$ cat config.mk
export PLATFORM = ihp-sg13g2
export DESIGN_NAME = pcileech_tlp_tx_arb
export DESIGN_NICKNAME = d
export VERILOG_FILES = /design/src/rtl/pcileech_tlp_tx_arb.sv
export SDC_FILE = /design/constraint.sdc
export NUM_CORES = 1
export LEC_CHECK = 0
export BUFFER_PORTS_ARGS = -buffer_cell sg13g2_buf_4
export CAP_MARGIN = 20
export CORE_ASPECT_RATIO = 0.9
export CORE_MARGIN = 20
export CORE_UTILIZATION = 25
export CTS_BUF_LIST = sg13g2_buf_16
export CTS_CLUSTER_SIZE = 8
export DETAILED_ROUTE_END_ITERATION = 12
export HOLD_SLACK_MARGIN = 0.1
export SLEW_MARGIN = 20
export SYNTH_ARGS = -nofsm -noshare
export SYNTH_HDL_FRONTEND = slang
export SYNTH_SLANG_ARGS = --single-unit
$ cat constraint.sdc
create_clock -name clk -period 2.25 [get_ports clk]
set_input_delay 0.1125 -clock clk [delete_from_list [all_inputs] [get_ports clk]]
set_output_delay 0.1125 -clock clk [all_outputs]
set_load 0.1 [all_outputs]
$ cat src/rtl/pcileech_tlp_tx_arb.sv
// pcileech_tlp_tx_arb: merges two AXI-Stream TLP sources onto the PCIe TX stream, one whole packet at a time.
// Arbitration is round-robin by default; define PCILEECH_TLP_ARB_PRIO_EN for strict s0 priority.
module pcileech_tlp_tx_arb #(
  parameter int PARAM_CNT_WIDTH = 16
) (
  input  logic                       clk,
  input  logic                       rst_n,
  input  logic [63:0]                s0_tdata,
  input  logic [7:0]                 s0_tkeep,
  input  logic                       s0_tlast,
  input  logic                       s0_tvalid,
  output logic                       s0_tready,
  input  logic [63:0]                s1_tdata,
  input  logic [7:0]                 s1_tkeep,
  input  logic                       s1_tlast,
  input  logic                       s1_tvalid,
  output logic                       s1_tready,
  output logic [63:0]                m_tdata,
  output logic [7:0]                 m_tkeep,
  output logic                       m_tlast,
  output logic                       m_tvalid,
  input  logic                       m_tready,
  output logic [1:0]                 grant,
  output logic [PARAM_CNT_WIDTH-1:0] pkt_cnt0,
  output logic [PARAM_CNT_WIDTH-1:0] pkt_cnt1
);
  typedef enum logic [1:0] {IDLE, GRANT0, GRANT1} state_t;
  state_t r_state, w_next;
  logic [1:0] r_rst_sync;
  logic [63:0] r_m_tdata;
  logic [7:0] r_m_tkeep;
  logic r_m_tlast, r_m_tvalid;
  logic [PARAM_CNT_WIDTH-1:0] r_cnt0, r_cnt1;
  logic w_ready, w_acc0, w_acc1, w_pick1;
  assign w_ready   = ~r_m_tvalid | m_tready;
  assign s0_tready = (r_state == GRANT0) & w_ready;
  assign s1_tready = (r_state == GRANT1) & w_ready;
  assign w_acc0    = s0_tvalid & s0_tready;
  assign w_acc1    = s1_tvalid & s1_tready;
  assign grant     = {r_state == GRANT1, r_state == GRANT0};
  assign m_tdata   = r_m_tdata;
  assign m_tkeep   = r_m_tkeep;
  assign m_tlast   = r_m_tlast;
  assign m_tvalid  = r_m_tvalid;
  assign pkt_cnt0  = r_cnt0;
  assign pkt_cnt1  = r_cnt1;
`ifdef PCILEECH_TLP_ARB_PRIO_EN
  assign w_pick1 = 1'b0;
`else
  logic r_rr;
  assign w_pick1 = ~r_rr;
  // remember the last granted source (1 = s1) so the other one wins a tie; reset value gives s0 first turn
  always_ff @(posedge clk or negedge rst_n)
    if (!rst_n) r_rr <= 1'b1;
    else if (r_state == IDLE && w_next != IDLE) r_rr <= (w_next == GRANT1);
`endif
  // two-flop release of reset so the FSM only starts arbitrating on clean clock edges
  always_ff @(posedge clk or negedge rst_n)
    if (!rst_n) r_rst_sync <= 2'b00;
    else r_rst_sync <= {r_rst_sync[0], 1'b1};
  // FSM state register
  always_ff @(posedge clk or negedge rst_n)
    if (!rst_n) r_state <= IDLE;
    else r_state <= w_next;
  // next state: pick an owner in IDLE, hold ownership until its tlast beat is accepted
  always_comb begin
    w_next = r_state;
    case (r_state)
      IDLE:    if (r_rst_sync[1] & (s0_tvalid | s1_tvalid))
                 w_next = (s1_tvalid & (~s0_tvalid | w_pick1)) ? GRANT1 : GRANT0;
      GRANT0:  if (w_acc0 & s0_tlast) w_next = IDLE;
      GRANT1:  if (w_acc1 & s1_tlast) w_next = IDLE;
      default: w_next = IDLE;
    endcase
  end
  // output register: load an accepted beat, drop valid once the core has taken it
  always_ff @(posedge clk or negedge rst_n)
    if (!rst_n) begin
      r_m_tvalid <= 1'b0;
      r_m_tdata  <= '0;
      r_m_tkeep  <= '0;
      r_m_tlast  <= 1'b0;
    end else if (w_acc0 | w_acc1) begin
      r_m_tvalid <= 1'b1;
      r_m_tdata  <= w_acc1 ? s1_tdata : s0_tdata;
      r_m_tkeep  <= w_acc1 ? s1_tkeep : s0_tkeep;
      r_m_tlast  <= w_acc1 ? s1_tlast : s0_tlast;
    end else if (m_tready) begin
      r_m_tvalid <= 1'b0;
    end
  // per-source packet counters, free-running with wrap
  always_ff @(posedge clk or negedge rst_n)
    if (!rst_n) begin
      r_cnt0 <= '0;
      r_cnt1 <= '0;
    end else begin
      if (w_acc0 & s0_tlast) r_cnt0 <= r_cnt0 + PARAM_CNT_WIDTH'(1);
      if (w_acc1 & s1_tlast) r_cnt1 <= r_cnt1 + PARAM_CNT_WIDTH'(1);
    end
endmodule
---- After elaboration in Yosys (flattened, before gate mapping) ----
Index checks and enable logic that the tools add are counted.
storage, ports and cells
  register bits ........................... 111
  bits of input ports ..................... 151
  output and inout port bits .............. 110
  word-level logic and storage cells ...... 43
cells by class
  add/sub/neg operators ................... 2
  eq/ne operators ......................... 3
  multiplexer cells ....................... 10
  bitwise gates (word level) .............. 15
  reductions and logical operators ........ 4
operators by type and width
  cell                                                                    number
  64-bit 2-to-1 mux                                                       1
  16-bit by 1-bit adder with 16-bit output (second input constant)        2
  1-bit AND                                                               8
  2-bit 2-to-1 mux                                                        4
  8-bit 2-to-1 mux                                                        1
  2-bit case mux with 3 select lines                                      1
  2-bit equality test (second input constant)                             2
  1-bit bitwise OR                                                        4
  2-bit nonzero test                                                      2
  1-bit 2-to-1 mux                                                        3
  1-bit inverter                                                          3
  2-bit by 1-bit equality test with 1-bit output (second input constant)  1
  2-bit logical NOT                                                       1
  1-bit logical AND                                                       1

---- Longest topological paths before layout ----
Gate-level depths: netlist (run 1).
  word-level depth ........................ 9
  depth in mapped cells ................... 9
  depth with buffers taken out ............ 5

---- Least setup slack after synthesis (run 1) ----
OpenSTA, ideal clock, no wires.
  path type ............................... register to register
  start point ............................. reg r_state[1]
  end point ............................... reg r_m_tlast, in the netlist m_tlast
  library setup time ...................... 0.128 ns
  data arrival time ....................... 1.318 ns
  data required time ...................... 2.122 ns
  path slack .............................. 0.804 ns
  stages on the path, launching flop included .. 5
  buffers on the path ..................... 0
  period minus slack after synthesis ...... 1.446 ns
  path through ............................ dfrbpq_1 nor2b_2 and2_1 a221oi_1 a21oi_1
between the ends
  longest elaborated chain between the ends .. 4
  elaborated cells on any way between the ends .. 8
  classes of those cells .................. eq/ne: 2; mux: 1; bitwise: 5
RTL lines
  what                                                  RTL line  text
  start: declaration                                    28        state_t r_state, w_next;
  start signal: assignment                              64        else r_state <= w_next;
  2-bit equality test (*)                               -
  net grant[1]                                          23        output logic [1:0] grant,
  1-bit AND (*)                                         37        assign s1_tready = (r_state == GRANT1) & w_ready;
  net s1_tready                                         17        output logic s1_tready,
  1-bit AND (*)                                         39        assign w_acc1 = s1_tvalid & s1_tready;
  1-bit 2-to-1 mux or 1-bit bitwise OR (tied branches)  87, 83
  end signal: assignment                                87        r_m_tlast <= w_acc1 ? s1_tlast : s0_tlast;
  end: declaration                                      32        logic r_m_tlast, r_m_tvalid;
The timed path passes the listed nets; every way through them passes the cells marked *.
A chain may end at the register's enable or synchronous reset.

---- Final worst setup path (run 1) ----
  start point ............................. in s1_tvalid
  end point ............................... reg r_m_tkeep[6], in the netlist m_tkeep[6]
between the ends
  longest elaborated chain between the ends .. 2
  elaborated cells on any way between the ends .. 3
  classes of those cells .................. mux: 1; bitwise: 2
RTL lines
  what                                                  RTL line  text
  start: declaration                                    16        input logic s1_tvalid,
  1-bit AND (*)                                         39
  8-bit 2-to-1 mux or 1-bit bitwise OR (tied branches)  86, 83
  end signal: assignment                                86        r_m_tkeep <= w_acc1 ? s1_tkeep : s0_tkeep;
  end: declaration                                      31        logic [7:0] r_m_tkeep;
Mark *: on every way between the ends. The rest lies on a longest branch, timed or not.

==> summary.md, run 1 <==
| Metric | Value |
|---|---|
| CTS clk-pin slew, worst paths | `around 0.030 ns` |
| Layout Cell Area excl Fill | `roughly 16000 um^2` |
| Hold Crit Start | `s0_tdata[21]` |
| # IOs | `261` |
| Post-Syn Nets | `712` |
| Max clock buf depth | `2` |
| Critical path endpoint category | `flop` |
| CTS tree | `built` |
| WP data arrival | `between 2 and 2.5 ns` |
| HPWL reported at the end of detailed placement | `about 23000 um` |
| Global-route track usage on Metal4 | `less than 1%` |
| Antenna viol nets, final | `0` |
| Die width | `about 250 um` |
| Worst r2r dst | `m_tkeep[6]` |
| Fin. Hold Viols | `0` |
| CP required | `roughly 2.4 ns` |
| Worst-Margin Slew | `~0.44 ns` |
| Post-synthesis sequential area ratio | `roughly 56%` |
| Initial Utilization | `approximately a quarter` |
| Fmax | `between 0.5 and 0.6 GHz` |
| CTS Buf Count | `17` |
| Final Cycle Share | `87.3%` |
| Yosys Warn Count | `1` |
| Layout cell share with drive strength beyond 1 | `29.1%` |
| Worst r2r path cells | `9` |
| H-tree Lvls | `4` |
| Final antenna diode count | `0` |
| Hold path cells | `3` |
| Failing checks | `fanout limit` |
| Fill count | `2153` |
| LEAKAGE | `roughly 1500 nW` |
| Mapped Cells | `about 560` |
| Worst setup SP type | `primary input` |
| Die height | `around 230 um` |
| Multi-input combinational cell area | `between 3000 and 4000 um^2` |
| Initial drt markers | `approximately 220` |
| DP Area | `roughly 13000 um^2` |
| Post-CTS resize count | `0` |
| Commonest cells after routing, fill and taps aside | `buf_4, dlygate4sd3_1, dfrbpq_1` |
| Vias in the first global route | `5707` |
| Outcome | `complete, but fails checks` |
| Commonest non-fill, non-tap cell in the layout | `buf_4` |
| Synth area leaders | `dfrbpq_1, a22oi_1, a21oi_1` |
| IO Port Bufs | `between 200 and 300` |
| WL/cell | `29.0 um` |
| Final wirelength | `29300 um` |
| Cell Pwr Density | `between 700 and 800 nW/um^2` |
| Metal2 Usage GRT | `roughly 17%` |
| Total power | `11.6 mW` |
| Grt ovf | `0` |
| Max-fanout violation count | `1` |
| Slowest CP cell | `dlygate4sd3_1` |
| Sink Count | `about 110` |
| Area grow syn2layout | `69.8%` |
| Core area | `between 30000 and 40000 um^2` |
| Busiest grt layer | `Metal2` |
| Max-cap violations | `0` |
| Antenna violations before repair | `0` |
| Worst Hold End | `m_tdata[21]` |
| Die ar. | `about 56000 um^2` |
| DRC | `0` |
| GR Layer Usage Metal3 | `11.1%` |
| Area share of the largest cell type after synthesis | `~56%` |
| Clock root cell | `buf_16` |
| Setup TNS | `0 ns` |
| Period minus WS final | `between 1.5 and 2 ns` |
| Hold Path Class | `in -> reg` |
| Worst reg-to-reg setup slack | `0.40 ns` |
| Top_reg_cell synth | `dfrbpq_1` |
| Largest net degree at the start of global routing | `17` |
| Max IR drop VDD | `between 8 and 9 mV` |
| Tap cells | `0` |
| Site Rows | `48` |
| 1st-pass router iterations | `4` |
| R2r startpoint | `r_state[1]` |
| WS Path Type | `in -> reg` |
| Unrepaired setup endpoints after global routing | `false` |
| Fin nets | `roughly 1200` |
| CP Max Fanout | `8` |
| Clock Skew | `0.00624 ns` |
| Final Slew Violations | `0` |
| RePlAce Congestion | `0.614` |
| First-pass GRT wire length | `43200 um` |
| Final setup viols | `0` |
| Post-synthesis cell type count | `28` |
| Mean Syn Cell Area | `17.3 um^2` |
| Vias | `5455` |
| Max stage delay on crit path | `around 0.38 ns` |
| Min Hold Slack | `about 0.12 ns` |
| Mapped cell area | `~9700 um^2` |
| Worst skew pair latency | `approximately 0.22 ns` |
| Post-synth top area cell | `dfrbpq_1` |
| Crit path cell chain | `dlygate4sd3_1 > buf_4 > inv_1 > nor4_1 > buf_4 > buf_1 > buf_2 > buf_1 > a21oi_1 > a22oi_1 > dlygate4sd3_1` |
| Vias per cell | `5.40` |
| Post-CTS Setup Inserts | `0` |
| Tot GR Track Use | `6.85%` |
| Max_slew headroom | `around 83%` |
| Seq cells post-synth | `~110` |
| Reg area | `around 5400 um^2` |
-- stage by stage --
step	std cells	setup WS, ns	utilization (%)
floorplan	561	0.804	-
global placement	852	0.778	35.6
detailed placement	852	0.766	35.6
CTS	1009	0.327	43.7
global route	1010	0.179	43.8
finish	1010	0.285	43.8
-- critical path: cells and delay by family --
family          cells  cell delay, ns
buf+inv             8            1.57
simple gates        1            0.21
compound gates      2            0.15
-- area by class of cell --
cell class	instances	area share (%)
clock buffers	17	4.68
inverters	89	2.94
multi-input cells	321	19.3
clock inverters	1	0.0330
flip-flops and latches	111	33.0
tie cells	1	0.0441
repair buffers	470	40.0
-- layer usage --
layer   vias to the layer above  wire length, um
Metal4                        0              650
Metal2                     2481            15600
Metal5                        -                0
Metal3                      115            13000
Metal1                     2859                -
-- worst max path at each step --
stage	startpoint	endpoint	slack, ns	cells after the start
global placement	r_state[1]	m_tdata[62]	0.78	7
detailed placement	r_state[0]	m_tdata[62]	0.77	7
floorplan	r_state[1]	m_tlast	0.80	4
global route	s1_tvalid	m_tkeep[6]	0.18	11
finish	s1_tvalid	m_tkeep[6]	0.29	11
CTS	s1_tvalid	m_tkeep[5]	0.33	11
-- synth_stat cells, types with 5 or more instances --
library cell  number
buf_4             12
inv_1             89
nand4_1            8
nor3_2             8
nor3_1             5
dfrbpq_1         111
a22oi_1           72
a21oi_1           75
buf_8             12
nand2_1           81
nand3_1            9
buf_2             12
nor2_1             7
xor2_1            16
nor4_1             5
xnor2_1           16
-- registers in the layout, summed over array words and instances, names as in the netlist --
name and count:
m_tdata 64, pkt_cnt0 16, pkt_cnt1 16, m_tkeep 8
r_rst_sync 2, r_state 2, m_tlast 1, m_tvalid 1
r_rr 1
-- report_power, final --
group	total [mW]	internal, mW	switching, mW
clock network	1.66	1.09	0.566
registers	4.04	3.73	0.310
logic	5.89	2.21	3.68
-- cells by family (layout without fill, tap and decap cells) --
| family | count (synthesis) | after routing | synth area share (%) |
|---|---|---|---|
| compound gates | 151 | 151 | 15.5 |
| xor+xnor | 32 | 32 | 4.79 |
| buf+inv | 128 | 577 | 11.1 |
| flops | 111 | 111 | 56.1 |
| other cells | 1 | 1 | 0.0748 |
| simple gates | 138 | 138 | 12.5 |
-- timing repair --
item	CTS	global route
hold buffers	139	1
hold endpoints to repair	81	1
endpoints found under the setup margin	0	0
No activity file was read; power rests on OpenSTA's default activity.
==> run 2: changes to the inputs <==
--- a/config.mk
+++ b/config.mk
@@ -14,6 +14,7 @@
 export CTS_CLUSTER_SIZE = 8
 export DETAILED_ROUTE_END_ITERATION = 12
 export HOLD_SLACK_MARGIN = 0.1
+export MAX_ROUTING_LAYER = Metal4
 export SLEW_MARGIN = 20
 export SYNTH_ARGS = -nofsm -noshare
 export SYNTH_HDL_FRONTEND = slang
==> run 2 against run 1 <==
  * The flow still finishes with violations (fanout limit)
  * Clock skew about the same
  * Register-to-register slack barely moved
  * Wire length grew 0.43%
  * Critical path type unchanged
  * Largest cell class unchanged
==> summary.md, run 2 (synthesis results as in run 1) <==
| Metric | Value |
|---|---|
| Outcome | `complete, but fails checks` |
| Failing checks | `fanout limit` |
| Hold Crit Start | `s0_tdata[21]` |
| CTS clk-pin slew, worst paths | `0.03 ns (about the same)` |
| Antenna violations before repair | `0 (unchanged)` |
| Final Cycle Share | `87.3% (about the same)` |
| Setup ws final | `0.285 ns (-0.000764 ns)` |
| R2r startpoint | `r_state[1]` |
| Layout Cell Area excl Fill | `16500 um^2 (unchanged)` |
| Grt ovf | `0 (unchanged)` |
| Final antenna diode count | `0 (unchanged)` |
| Largest register FFs | `64 (unchanged)` |
| Fmax | `0.509 GHz (about the same)` |
| Initial drt markers | `208 (-5.9%)` |
| 1st-pass router iterations | `4 (unchanged)` |
| Final wirelength | `29400 um (+0.43%)` |
| Max clock buf depth | `2 (unchanged)` |
| Crit path cell chain | `dlygate4sd3_1 > buf_4 > inv_1 > nor4_1 > buf_4 > buf_1 > buf_2 > buf_1 > a21oi_1 > a22oi_1 > dlygate4sd3_1` |
| CP Buf/Inv Count | `8 (unchanged)` |
| Period minus WS final | `1.97 ns (+0.000764 ns)` |
| Die height | `227 um (unchanged)` |
| Post-CTS Setup Inserts | `0 (unchanged)` |
| CTS Hold Bufs | `139 (unchanged)` |
| Antenna viol nets, final | `0 (unchanged)` |
| Largest delay share family, worst path | `buffers and inverters` |
| CP required | `2.35 ns (about the same)` |
| Max-fanout violation count | `1 (unchanged)` |
| Final Slew Violations | `0 (unchanged)` |
| Sink Count | `111 (unchanged)` |
| Max_slew headroom | `82.2% (-0.39 points)` |
| Die ar. | `56200 um^2 (unchanged)` |
| Vias per cell | `5.39 (-0.24%)` |
| WS Path Type | `in -> reg` |
| WP depth | `11 (unchanged)` |
| Cell Pwr Density | `703 nW/um^2 (about the same)` |
| WP data arrival | `2.06 ns (about the same)` |
| Clock Skew | `0.00616 ns (-0.0000811 ns)` |
| Worst-Margin Slew | `0.446 ns (+0.00985 ns)` |
| Metal4 Routed Length | `602 um (-7.4%)` |
| WL/cell | `29.1 um (+0.43%)` |
| Worst skew pair latency | `0.22 ns (about the same)` |
| # IOs | `261 (unchanged)` |
| Critical path endpoint category | `flop` |
| IO Port Bufs | `260 (unchanged)` |
| Max stage delay on crit path | `0.38 ns (about the same)` |
| Setup WS pre-CTS | `0.766 ns (unchanged)` |
| Tot GR Track Use | `9.51% (+2.7 points)` |
| Commonest non-fill, non-tap cell in the layout | `buf_4` |
| CTS Buf Count | `17 (unchanged)` |
| Layout cell share with drive strength beyond 1 | `29.1% (unchanged)` |
| Vias in the first global route | `5752 (+0.79%)` |
| Worst r2r path cells | `9 (unchanged)` |
| Metal3 WL post-DR | `13000 um (+0.12%)` |
| Die width | `248 um (unchanged)` |
| HPWL reported at the end of detailed placement | `22500 um (unchanged)` |
| Tap cells | `0 (unchanged)` |
| CTS tree | `built` |
| Area grow syn2layout | `69.8% (unchanged)` |
| Metal2 WL | `15800 um (+1.0%)` |
| Final setup viols | `0 (unchanged)` |
| Hold path cells | `3 (unchanged)` |
| First-pass GRT wire length | `43300 um (+0.27%)` |
| LEAKAGE | `1500 nW (unchanged)` |
| Commonest cells after routing, fill and taps aside | `buf_4, dlygate4sd3_1, dfrbpq_1` |
| Largest net degree at the start of global routing | `17 (unchanged)` |
| RePlAce Congestion | `0.774 (+26%)` |
| Fin. Hold Viols | `0 (unchanged)` |
| Post-CTS resize count | `0 (unchanged)` |
| H-tree Lvls | `4 (unchanged)` |
| Worst Hold End | `m_tdata[21]` |
| Setup TNS | `0 ns (unchanged)` |
| Fill count | `2153 (unchanged)` |
| Max IR drop VDD | `8.37 mV (+0.40%)` |
| Slowest CP cell | `dlygate4sd3_1` |
| Fin nets | `1162 (unchanged)` |
| Worst r2r dst | `m_tkeep[6]` |
| Worst setup SP type | `primary input` |
| Core area | `37600 um^2 (unchanged)` |
| DP Area | `13400 um^2 (unchanged)` |
| Unrepaired setup endpoints after global routing | `false` |
| Clock root cell | `buf_16` |
| Max-cap violations | `0 (unchanged)` |
| Hold Path Class | `in -> reg` |
| Vias | `5442 (-0.24%)` |
| DRC | `0 (unchanged)` |
| Worst reg-to-reg setup slack | `0.41 ns (about the same)` |
| Initial Utilization | `25.8% (unchanged)` |
| CP Max Fanout | `8 (unchanged)` |
| Site Rows | `48 (unchanged)` |
==> run 2: where the power goes <==
group          switching [mW]  internal (mW)
clock network           0.572           1.09
registers               0.309           3.73
logic                    3.67           2.21
total                    4.56           7.03
==> run 2: tightest hold or removal path: stages <==
cell and delay (ns):
buf_4 0.06, a21oi_1 0.06, a22oi_1 0.06
==> run 2: how the worst max path moves through the flow <==
stage / slack [ns] / from / endpoint
global route: 0.18 / s1_tvalid / m_tkeep[6]
detailed placement: 0.77 / r_state[0] / m_tdata[62]
finish: 0.28 / s1_tvalid / m_tkeep[6]
floorplan: 0.80 / r_state[1] / m_tlast
CTS: 0.33 / s1_tvalid / m_tkeep[5]
global placement: 0.78 / r_state[1] / m_tdata[62]
==> run 2: per-layer routing <==
| layer | vias up | GRT usage [%] | part of all wire (%) |
|---|---|---|---|
| Metal5 | - | - | 0 |
| Metal4 | 0 | 0.125 | 2.0 |
| Metal3 | 88 | 11.0 | 44 |
| Metal2 | 2497 | 16.9 | 54 |
| Metal1 | 2857 | - | - |
==> run 2: per-stage QoR <==
stage | instances | hold slack, ns | utilization [%] | power (mW)
CTS | 1009 | 0.101 | 43.7 | 11.6
global placement | 852 | 0.185 | 35.6 | 8.89
finish | 1010 | 0.119 | 43.8 | 11.6
detailed placement | 852 | 0.184 | 35.6 | 8.93
floorplan | 561 | 0.184 | - | 7.50
global route | 1010 | 0.108 | 43.8 | 12.0
==> run 2: final cells by class <==
cell class	count	area [um^2]	share of cell area, %
repair buffers	470	6590	40.0
flip-flops and latches	111	5440	33.0
multi-input cells	321	3180	19.3
clock buffers	17	771	4.68
inverters	89	484	2.94
tie cells	1	7.26	0.0441
clock inverters	1	5.44	0.0330
==> run 3: changes to the inputs <==
--- a/config.mk
+++ b/config.mk
@@ -9,12 +9,13 @@
 export CAP_MARGIN = 20
 export CORE_ASPECT_RATIO = 0.9
 export CORE_MARGIN = 20
-export CORE_UTILIZATION = 25
+export CORE_UTILIZATION = 53
 export CTS_BUF_LIST = sg13g2_buf_16
 export CTS_CLUSTER_SIZE = 8
 export DETAILED_ROUTE_END_ITERATION = 12
 export HOLD_SLACK_MARGIN = 0.1
 export MAX_ROUTING_LAYER = Metal4
+export PLACE_DENSITY = 0.88
 export SLEW_MARGIN = 20
 export SYNTH_ARGS = -nofsm -noshare
 export SYNTH_HDL_FRONTEND = slang
==> run 3 against run 2 <==
  * The run still ends with fanout limit unresolved
  * Global-route usage increased by 9.2 points
  * Final area decreased by 4.5%
  * Wire length increased by 6.3%
  * Largest power group unchanged
  * Flip-flop and latch count unchanged
  * Non-clock buffer count decreased by 47
==> summary.md, run 3 (synthesis results as in run 1) <==
| Metric | Value |
|---|---|
| RePlAce Congestion | `0.793 (+2.5%)` |
| Max-cap violations | `0 (unchanged)` |
| DRC | `0 (unchanged)` |
| Tap cells | `0 (unchanged)` |
| Max clock buf depth | `2 (unchanged)` |
| Fill count | `443 (-79%)` |
| 1st-pass router iterations | `4 (unchanged)` |
| Final antenna diode count | `0 (unchanged)` |
| Core area | `17700 um^2 (-53%)` |
| Tot GR Track Use | `18.8% (+9.2 points)` |
| Setup ws final | `0.251 ns (-0.0339 ns)` |
| Clock Skew | `0.00463 ns (-0.00153 ns)` |
| R2r startpoint | `r_state[1]` |
| WL/cell | `32.5 um (+12%)` |
| Vias per cell | `6.10 (+13%)` |
| CTS Hold Bufs | `97 (-30%)` |
| Crit path to | `m_tdata[9]` |
| Final Cycle Share | `88.9% (+1.5 points)` |
| Setup TNS | `0 ns (unchanged)` |
| Max-fanout violation count | `1 (unchanged)` |
| Clock root cell | `buf_16` |
| CP Buf/Inv Count | `6 (-2)` |
| Max IR drop VDD | `6.44 mV (-23%)` |
| Hold Path Class | `in -> reg` |
| Sink Count | `111 (unchanged)` |
| First-pass GRT wire length | `46500 um (+7.5%)` |
| Failing checks | `fanout limit` |
| Initial Utilization | `54.7% (+29 points)` |
| Die ar. | `30700 um^2 (-45%)` |
| Area grow syn2layout | `62.2%` |
| CP Max Fanout | `8 (unchanged)` |
| Antenna viol nets, final | `0 (unchanged)` |
| Min Hold Slack | `0.113 ns (-0.00642 ns)` |
| LEAKAGE | `326 nW (-78%)` |
| Site Rows | `33 (-31%)` |
| Total power | `11.1 mW (-3.9%)` |
| Final Slew Violations | `0 (unchanged)` |
| Post-CTS resize count | `0 (unchanged)` |
| Max stage delay on crit path | `0.41 ns (+0.03 ns)` |
| Antenna violations before repair | `0 (unchanged)` |
| Sw frac | `41.4% (+2.1 points)` |
| Sequential share of power | `36.7% (+1.9 points)` |
| Worst-Margin Slew | `0.570 ns (+0.123 ns)` |
| Largest delay share family, worst path | `buffers and inverters` |
| Clock share of power | `14.8% (+0.4 points)` |
| Critical Path Start | `r_state[1]` |
| Commonest cells after routing, fill and taps aside | `buf_4, dfrbpq_1, dlygate4sd3_1` |
| NetSw | `4.61 mW (+1.2%)` |
| Fin. Hold Viols | `0 (unchanged)` |
| WS Path Type | `reg -> reg` |
| Gate power share | `48.5% (-2.3 points)` |
| Int Pwr | `6.52 mW (-7.2%)` |
| Die height | `168 um (-26%)` |
| CTS clk-pin slew, worst paths | `0.03 ns (about the same)` |
| H-tree Lvls | `4 (unchanged)` |
| Layout cell share with drive strength beyond 1 | `30.3% (+1.2 points)` |
| Outcome | `complete, but fails checks` |
| Worst skew pair latency | `0.21 ns (about the same)` |
| CP required | `2.34 ns (about the same)` |
| Crit path cell chain | `inv_1 > nor4_1 > buf_1 > buf_1 > buf_1 > buf_1 > a21oi_1 > a22oi_1 > dlygate4sd3_1` |
| Slowest CP cell | `dlygate4sd3_1` |
| CTS Buf Count | `17 (unchanged)` |
| Max_slew headroom | `77.3% (-4.9 points)` |
| # IOs | `261 (unchanged)` |
| CTS tree | `built` |
| Cell Pwr Density | `707 nW/um^2 (+0.59%)` |
| Vias in the first global route | `6042 (+5.0%)` |
| Worst reg-to-reg setup slack | `0.25 ns (-0.16 ns)` |
| Period minus WS final | `2.00 ns (+0.0339 ns)` |
| Unrepaired setup endpoints after global routing | `false` |
| HPWL reported at the end of detailed placement | `21800 um (-3.3%)` |
| Initial drt markers | `442 (+110%)` |
| CP most frequent cell | `buf_1` |
| IO Port Bufs | `260 (unchanged)` |
| Setup WS pre-CTS | `0.753 ns (-0.0134 ns)` |
| Commonest non-fill, non-tap cell in the layout | `buf_4` |
| Worst r2r path cells | `9 (unchanged)` |
| Largest net degree at the start of global routing | `17 (unchanged)` |
| Worst setup SP type | `flop` |
| Final wirelength | `31300 um (+6.3%)` |
| Fmax | `0.500 GHz (-1.7%)` |
| Post-CTS Setup Inserts | `0 (unchanged)` |
| Vias | `5879 (+8.0%)` |
| WP depth | `9 (-2)` |
| Largest register FFs | `64 (unchanged)` |
| Critical path endpoint category | `flop` |
| Worst r2r dst | `m_tdata[9]` |
| Grt ovf | `0 (unchanged)` |
| Final setup viols | `0 (unchanged)` |
| WP data arrival | `2.09 ns (+0.03 ns)` |
| Fin nets | `1115 (-4.0%)` |
| Die width | `183 um (-26%)` |
run 3: power by group through the flow:
| stage | combinational [mW] | sequential [mW] | clock (mW) |
|---|---|---|---|
| final | 5.40 | 4.08 | 1.64 |
| after global routing | 5.59 | 4.13 | 1.72 |
| after CTS | 5.29 | 4.06 | 1.65 |
| after detailed placement | 4.85 | 4.07 | 0 |
| after global placement | 4.77 | 4.04 | 0 |
| after floorplan | 1.05 | 6.45 | 0 |
run 3: how the worst min path moves through the flow:
stage | start | to | slack (ns) | depth (start not counted)
floorplan | r_rst_sync[0] | r_rst_sync[1] | 0.18 | 0
global placement | r_rst_sync[0] | r_rst_sync[1] | 0.19 | 0
detailed placement | r_rst_sync[0] | r_rst_sync[1] | 0.19 | 0
CTS | s1_tdata[53] | m_tdata[53] | 0.10 | 3
global route | s0_tdata[33] | m_tdata[33] | 0.11 | 3
finish | s0_tdata[12] | m_tdata[12] | 0.11 | 3
run 3: layer usage:
| layer | wire, um | share of wire [%] | global-route usage, % |
|---|---|---|---|
| Metal5 | 0 | 0 | - |
| Metal4 | 1810 | 5.8 | 1.04 |
| Metal3 | 12800 | 41 | 19.0 |
| Metal2 | 16600 | 53 | 36.1 |
run 3: cell type report:
class,count,area (um^2),share of cell area (%)
clock buffer,17,771,4.90
inverter,89,484,3.08
sequential,111,5440,34.6
tie,1,7.26,0.0461
multi-input combinational,321,3180,20.2
clock inverter,1,5.44,0.0346
timing repair buffer,423,5850,37.2
run 3: metrics by stage:
| stage | std cells | instance area, um^2 | util, % |
|---|---|---|---|
| after CTS | 963 | 15700 | 88.8 |
| after detailed placement | 848 | 13400 | 75.5 |
| after global routing | 963 | 15700 | 88.8 |
| after global placement | 848 | 13400 | 75.5 |
| after floorplan | 561 | 9700 | - |
| final | 963 | 15700 | 88.8 |
run 3: worst register-to-register path, delay by kind of cell (launching register included):
family | cells | stage delay, ns
AO/OA/AOI/OAI | 2 | 0.19
flip-flops | 1 | 0.22
buffers and inverters | 6 | 1.28
AND/OR/NAND/NOR | 1 | 0.21
